`config.mk`:
```
export PLATFORM = asap7
export DESIGN_NAME = switch_input_controller
export DESIGN_NICKNAME = d
export VERILOG_FILES = /design/src/rtl/switch_input_pkg.sv /design/src/rtl/input_debouncer.sv /design/src/rtl/switch_input_controller.sv
export SDC_FILE = /design/constraint.sdc
export NUM_CORES = 1
export LEC_CHECK = 0
export ABC_AREA = 0
export BUFFER_PORTS_ARGS = -buffer_cell BUFx2_ASAP7_75t_R
export CAP_MARGIN = 20
export CORE_MARGIN = 2
export CORE_UTILIZATION = 40
export CORNER = BC
export CTS_BUF_LIST = BUFx4_ASAP7_75t_R BUFx8_ASAP7_75t_R
export DETAILED_ROUTE_END_ITERATION = 10
export GPL_TIMING_DRIVEN = 0
export PLACE_DENSITY = 0.6
export REMOVE_ABC_BUFFERS = 1
export SETUP_SLACK_MARGIN = 2.0
export SYNTH_ARGS = -nofsm -noshare
export SYNTH_HDL_FRONTEND = slang
export SYNTH_SLANG_ARGS = --single-unit
```
`constraint.sdc`:
```
# times in ps, capacitances in fF
create_clock -name clk -period 280 [get_ports clk]
set_clock_uncertainty 10 [all_clocks]
set_input_delay 14 -clock clk [delete_from_list [all_inputs] [get_ports clk]]
set_output_delay 14 -clock clk [all_outputs]
set_load 2 [all_outputs]
```
`src/rtl/switch_input_pkg.sv`:
```
// Shared constants for the switch/key input controller: input counts,
// read-select codes and the default debounce length.
package switch_input_pkg;

   localparam int NUM_SW  = 10;
   localparam int NUM_KEY = 2;

   localparam logic [1:0] SEL_SW    = 2'd0;
   localparam logic [1:0] SEL_KEY   = 2'd1;
   localparam logic [1:0] SEL_EVENT = 2'd2;

   localparam int DEFAULT_DEBOUNCE_CYCLES = 500000;

endpackage

```
`src/rtl/input_debouncer.sv`:
```
// One-bit input conditioner: 2-flop synchroniser followed by a debounce
// counter that only accepts a level after DEBOUNCE_CYCLES stable cycles.
module input_debouncer
   import switch_input_pkg::*;
#(
   parameter int   DEBOUNCE_CYCLES = DEFAULT_DEBOUNCE_CYCLES,
   parameter logic RESET_VAL       = 1'b0
) (
   input  logic clk,
   input  logic rst_n,
   input  logic d_in,
   output logic q_out
);

   localparam int CNT_W = $clog2(DEBOUNCE_CYCLES);
   localparam logic [CNT_W-1:0] CNT_MAX = CNT_W'(DEBOUNCE_CYCLES - 1);

   logic             r_sync1;
   logic             r_sync2;
   logic             r_stable;
   logic [CNT_W-1:0] r_cnt;

   // The counter clears at CNT_MAX, so it can never wrap.
   always_ff @(posedge clk or negedge rst_n) begin
      if (!rst_n) begin
         r_sync1  <= RESET_VAL;
         r_sync2  <= RESET_VAL;
         r_stable <= RESET_VAL;
         r_cnt    <= '0;
      end else begin
         r_sync1 <= d_in;
         r_sync2 <= r_sync1;
         if (r_sync2 != r_stable) begin
            if (r_cnt == CNT_MAX) begin
               r_stable <= r_sync2;
               r_cnt    <= '0;
            end else begin
               r_cnt <= r_cnt + 1'b1;
            end
         end else begin
            r_cnt <= '0;
         end
      end
   end

   assign q_out = r_stable;

endmodule

```
`src/rtl/switch_input_controller.sv`:
```
// Debounced slide-switch / push-button front end with a registered read port.
// Define SWITCH_INPUT_EVENT_LATCH_EN to add the sticky key-press event register.
module switch_input_controller
   import switch_input_pkg::*;
#(
   parameter int DEBOUNCE_CYCLES = DEFAULT_DEBOUNCE_CYCLES
) (
   input  logic               clk,
   input  logic               rst_n,
   input  logic [NUM_SW-1:0]  sw_in,
   input  logic [NUM_KEY-1:0] key_in,
   input  logic               rd_en,
   input  logic [1:0]         rd_sel,
   output logic [31:0]        rd_data,
   output logic [NUM_SW-1:0]  sw_stable,
   output logic [NUM_KEY-1:0] key_pressed
);

   logic [NUM_KEY-1:0] w_key_stable;
   logic [NUM_KEY-1:0] w_key_event;
   logic [31:0]        w_rd_mux;
   logic [31:0]        r_rd_data;

   for (genvar gi = 0; gi < NUM_SW; gi++) begin : g_sw
      input_debouncer #(
         .DEBOUNCE_CYCLES (DEBOUNCE_CYCLES),
         .RESET_VAL       (1'b0)
      ) u_deb (
         .clk   (clk),
         .rst_n (rst_n),
         .d_in  (sw_in[gi]),
         .q_out (sw_stable[gi])
      );
   end

   // Keys are active-low; resetting their flops to 1 means "released".
   for (genvar gk = 0; gk < NUM_KEY; gk++) begin : g_key
      input_debouncer #(
         .DEBOUNCE_CYCLES (DEBOUNCE_CYCLES),
         .RESET_VAL       (1'b1)
      ) u_deb (
         .clk   (clk),
         .rst_n (rst_n),
         .d_in  (key_in[gk]),
         .q_out (w_key_stable[gk])
      );
   end

   assign key_pressed = ~w_key_stable;

`ifdef SWITCH_INPUT_EVENT_LATCH_EN
   logic [NUM_KEY-1:0] r_key_prev;
   logic [NUM_KEY-1:0] r_key_event;
   logic [NUM_KEY-1:0] w_key_rise;
   logic               w_evt_clear;

   assign w_key_rise  = key_pressed & ~r_key_prev;
   assign w_evt_clear = rd_en && (rd_sel == SEL_EVENT);

   // A new press in the clearing cycle survives the clear.
   always_ff @(posedge clk or negedge rst_n) begin
      if (!rst_n) begin
         r_key_prev  <= '0;
         r_key_event <= '0;
      end else begin
         r_key_prev <= key_pressed;
         if (w_evt_clear) r_key_event <= w_key_rise;
         else             r_key_event <= r_key_event | w_key_rise;
      end
   end

   assign w_key_event = r_key_event;
`else
   assign w_key_event = '0;
`endif

   always_comb begin
      w_rd_mux = '0;
      case (rd_sel)
         SEL_SW:    w_rd_mux[NUM_SW-1:0]  = sw_stable;
         SEL_KEY:   w_rd_mux[NUM_KEY-1:0] = key_pressed;
         SEL_EVENT: w_rd_mux[NUM_KEY-1:0] = w_key_event;
         default:   w_rd_mux = '0;
      endcase
   end

   always_ff @(posedge clk or negedge rst_n) begin
      if (!rst_n)     r_rd_data <= '0;
      else if (rd_en) r_rd_data <= w_rd_mux;
   end

   assign rd_data = r_rd_data;

endmodule

```
**After elaboration in Yosys (flattened, before gate mapping)**

Cells that the tools add are included.

- Output and inout port bits: 44
- Register bits after elaboration: 274
- Bits of input ports: 17
- Word-level logic and storage cells: 126

- Equal/unequal tests: 25
- Mux-type cells: 26
- Bitwise operators: 1
- $add $sub $neg: 12
- Reductions and logical operators: 13

Operators by type and width:

| operator | count |
|---|---|
| 2-to-1 mux 19 bit | 24 |
| adder 19 x 1 -> 19 bit, second input constant | 12 |
| equality test 19 bit, second input constant | 12 |
| AND reduction 2 bit | 12 |
| inequality test 1 bit | 12 |
| 2-to-1 mux 8 bit | 1 |
| one-hot mux 2 bit (2 select lines) | 1 |
| equality test 2 x 1 -> 1 bit, second input constant | 1 |
| zero test 2 bit | 1 |
| NOT 2 bit | 1 |

**Logic depth before layout (Yosys ltp)**

- Depth in word-level cells: 3
- Depth in mapped cells: 7
- Gate-level depth less buffers: 4

**By module**

From an unflattened synthesis, not the netlist that was laid out.

- Cell total of the unflattened synthesis: 1,321
- Area total of the unflattened synthesis: 206.846 um2

By module, submodules not included:

| module | sequential area each (um2) | instances | area an instance (um2) | cells an instance |
|---|---|---|---|---|
| input_debouncer | 8.340 | 12 | 16.519 | 104 |
| switch_input_controller | 3.791 | 1 | 8.617 | 73 |

**Worst setup path before layout**

OpenSTA, ideal clock, no wires.

- Path kind: register to register
- From: register g_sw[2].u_deb.r_cnt[0]
- To: register g_sw[2].u_deb.r_cnt[17]
- Required time: 255.2 ps
- Clock period less this slack: 216.6 ps
- Path buffers: 3
- Setup slack: 63.4 ps
- Stages on the path, launching flop included: 8
- Library setup time: 14.8 ps
- Arrival time: 191.8 ps
- Cell sequence: DFFASRHQNx1 > OR5x1 > BUFx3 > OR3x1 > BUFx3 > BUFx3 > OAI21x1 > OA211x2

- Word-level cells in the longest chain between the ends: 3
- Elaborated cells on any way between the ends: 4
- Those cells by class: 1 x add/sub; 1 x eq/ne; 2 x mux

Ends and longest elaborated chain:

| what | RTL line | source |
|---|---|---|
| start, declared | input_debouncer.sv:21 | `logic [CNT_W-1:0] r_cnt;` |
| start signal, assigned | input_debouncer.sv:38 | `r_cnt <= r_cnt + 1'b1;` |
| adder 19 x 1 -> 19 bit or equality test 19 bit (tied branches) | input_debouncer.sv:38, input_debouncer.sv:34 |  |
| 2-to-1 mux 19 bit * | input_debouncer.sv:34 | `if (r_cnt == CNT_MAX) begin` |
| 2-to-1 mux 19 bit * | input_debouncer.sv:33 | `if (r_sync2 != r_stable) begin` |

Every way passes the cells marked *; elsewhere a longest branch is shown, timed or not.
A chain may end at the register's enable or synchronous reset.

**Worst setup path in the final report**

- From: register g_sw[2].u_deb.r_cnt[0]
- To: register g_sw[2].u_deb.r_cnt[11]

Same word-level chain as after synthesis.

==> out/metrics.cfg <==
[setup_path]
crit_arrival_ps = 287
max_stage_delay_ps = 63
setup.worst_path.class = register to register
crit_family = simple AND/OR/NAND/NOR gates
crit_fanout = 16
cp-start-kind = register
crit_path_cell_trace = OR5x1 -> OR3x1 -> XNOR2x2 -> AND2x2
crit_slowest_cell = OR3x1
required_ps = 318
end_kind = register
crit_buf_inv = 0

[global_routing]
grt_max_degree = 99
grt_use_total_pct = 5.79
overflow = 0
grt_pass1_wl_um = 5640
grt_pass1_vias = 12100

[power_and_ir_drop]
leakage_uw = 0.101
vdd_drop_max_mv = 3.37
power.density_nw_per_um2 = 10200
total_power_uw = 2390

[logic_synthesis]
yosysSeqAreaShare_pct = 51.3
yosysWarningCount = 1
avgSynthCellArea_sq_um = 0.155
synth.area.top_cells = DFFASRHQNx1, AND3x1, OR3x1, NAND2x1, OAI21x1
ys_types = 30
yosys.area.top_type = DFFASRHQNx1
synthCells = 1305
synth.cell_area_sq_um = 203
ys_ff_latch = 274
yosysTopAreaCellShare_pct = 51.3

[detailed_routing]
vias = 13100
wire_per_inst_um = 1.79
drc_errors = 0
detail_route.wirelength.m2_um = 1420
viasPerCell = 6.95
ant_nets = 0
drtPass1Iterations = 3
highest_layer = M5
route.m3.wl_um = 1630
drt_wl_total_um = 3370
dr_wl_m4_um = 215
drt_iter0_markers = 262

[clock_network]
cts_made_buffers = 35
cts.path.max_buffers = 3
cts_tree = done
clock_latency_ps = 63
numClockSinks = 274
h-tree-depth = 2
clock-root-buffer = BUFx8
clk_pin_slew_worst_paths_ps = 11

[place]
place_inst = 1731
dpl_cell_area_sq_um = 218
dp_hpwl_um = 2170
place.port_buffers = 38
place_congestion = 0.538

[floorplan]
die_w_um = 26.5
coreArea_sq_um = 496
initial_core_util_pct = 40.8
die_y_um = 26.5
die_area_sq_um = 703
pin_count = 61
num_rows = 82

[final_layout]
fin_util_pct = 47.1
num_antenna_cells = 0
fin_cells = 1877
finalNetCount = 1711
fillers = 2523
drive_gt1_share_pct = 24.6
fin_area_sq_um = 234
areaGrowthSynthToFinish_pct = 15.3
mostFrequentLayoutCells = DFFASRHQNx1, TIEHIx1, INVx1

[timing]
slew_headroom_pct = 23.3
min_period_ps = 248
grt_setup_unrepaired = no
worst_slew_pin_slew_ps = 246
slew_violations = 0
hold_viol = 0
fmax_mhz = 4030
setup_viol = 0
fin_crit_sh_pct = 88.7

[job]
cap_violations = 0

[min_path]
min_path_type = primary input to register

[run_status]
status = complete, no violations

[report_power, final]
| part | internal, uW | switching, uW | leakage (uW) |
|---|---|---|---|
| combinational | 72.0 | 114 | 0.0655 |
| clock | 770 | 523 | 0.00738 |
| sequential | 884 | 26.7 | 0.0280 |
[layout make-up]
cell class	instances	area [sq um]	area share [%]
clock inverter	4	0.248	0.106
inverter	142	6.21	2.66
timing repair buffer	130	10.1	4.34
tie	296	12.9	5.54
tap	164	4.78	2.05
sequential	274	104	44.5
multi-input combinational	815	87.0	37.2
clock buffer	52	8.44	3.61
[stage by stage]
step	setup WS [ps]	hold WS (ps)	TNS, ps
3_3_place_gp	-236	5.08	-27524
3_5_place_dp	34.3	5.16	0
5_1_grt	24.0	7.89	0
6_report	31.6	9.12	0
4_1_cts	31.5	5.11	0
2_1_floorplan	48.9	-21.8	0
[logic make-up after synthesis]
| logic type | share of synthesized area, % |
|---|---|
| simple gates | 27.0 |
| flops | 51.3 |
| compound gates | 12.1 |
| other cells | 0.0432 |
| buf+inv | 5.76 |
| xor+xnor | 3.88 |
[layer usage]
layer | GRT usage, % | vias up
M7 | 0 | -
M6 | 0 | 0
M5 | 1.64 | 0
M4 | 1.47 | 82
M3 | 11.3 | 437
M2 | 13.9 | 7545
M1 | - | 4986
[flip-flops by register name (all words and copies together) (netlist names)]
name / count
g_sw.u_deb.r_sync2: 10
rd_data: 10
g_key.u_deb.r_sync2: 2
g_sw.u_deb.q_out: 10
g_key.u_deb.q_out: 2
g_sw.u_deb.r_sync1: 10
g_sw.u_deb.r_cnt: 190
g_key.u_deb.r_cnt: 38
g_key.u_deb.r_sync1: 2
[synthesized netlist by cell type]
cell / number
OR5x1: 35
OA31x2: 11
AND3x1: 138
OR2x2: 46
BUFx2: 61
NAND2x1: 92
NOR3x1: 22
OA211x2: 39
AO21x1: 17
AO31x2: 20
AND5x1: 3
AND4x1: 5
NAND3x1: 1
TIELOx1: 1
INVx1: 142
AOI21x1: 4
BUFx6f: 1
NOR2x1: 19
XNOR2x2: 14
OR3x2: 1
BUFx3: 10
OAI22x1: 8
OA21x2: 21
OR3x1: 103
XOR2x2: 35
AND2x2: 48
OAI21x1: 65
DFFASRHQNx1: 274
TIEHIx1: 1
OR4x1: 68
[worst register-to-register path, delay by kind of cell (launching register included)]
kind / cells / stage delay (ps)
and+or+nand+nor: 3 / 136
xor gates and xnor gates: 1 / 35
DFF: 1 / 54
[worst paths after layout]
kind                       depth (start not counted)                           endpoint                             start  slack [ps]
max in group asynchronous                          6   g_key[0].u_deb.r_sync2$_DFF_PN1_                             rst_n         162
min reg2reg                                        1    g_sw[1].u_deb.r_sync2$_DFF_PN0_   g_sw[1].u_deb.r_sync1$_DFF_PN0_          20
max                                                4  g_sw[2].u_deb.r_cnt[11]$_DFF_PN0_  g_sw[2].u_deb.r_cnt[0]$_DFF_PN0_          32
min                                                5             rd_data[9]$_DFFE_PN0P_                             rd_en           9
min in group asynchronous                          6   g_sw[0].u_deb.r_cnt[5]$_DFF_PN0_                             rst_n          12
max reg2reg                                        4  g_sw[2].u_deb.r_cnt[11]$_DFF_PN0_  g_sw[2].u_deb.r_cnt[0]$_DFF_PN0_          32
[what timing repair did]
item / in CTS / in global routing
endpoints found under the setup margin: 0 / 0
hold buffers: 90 / 0
endpoints found under the hold margin: 126 / 0
setup buffers: 0 / 0
(Power assumes the default switching activity.)
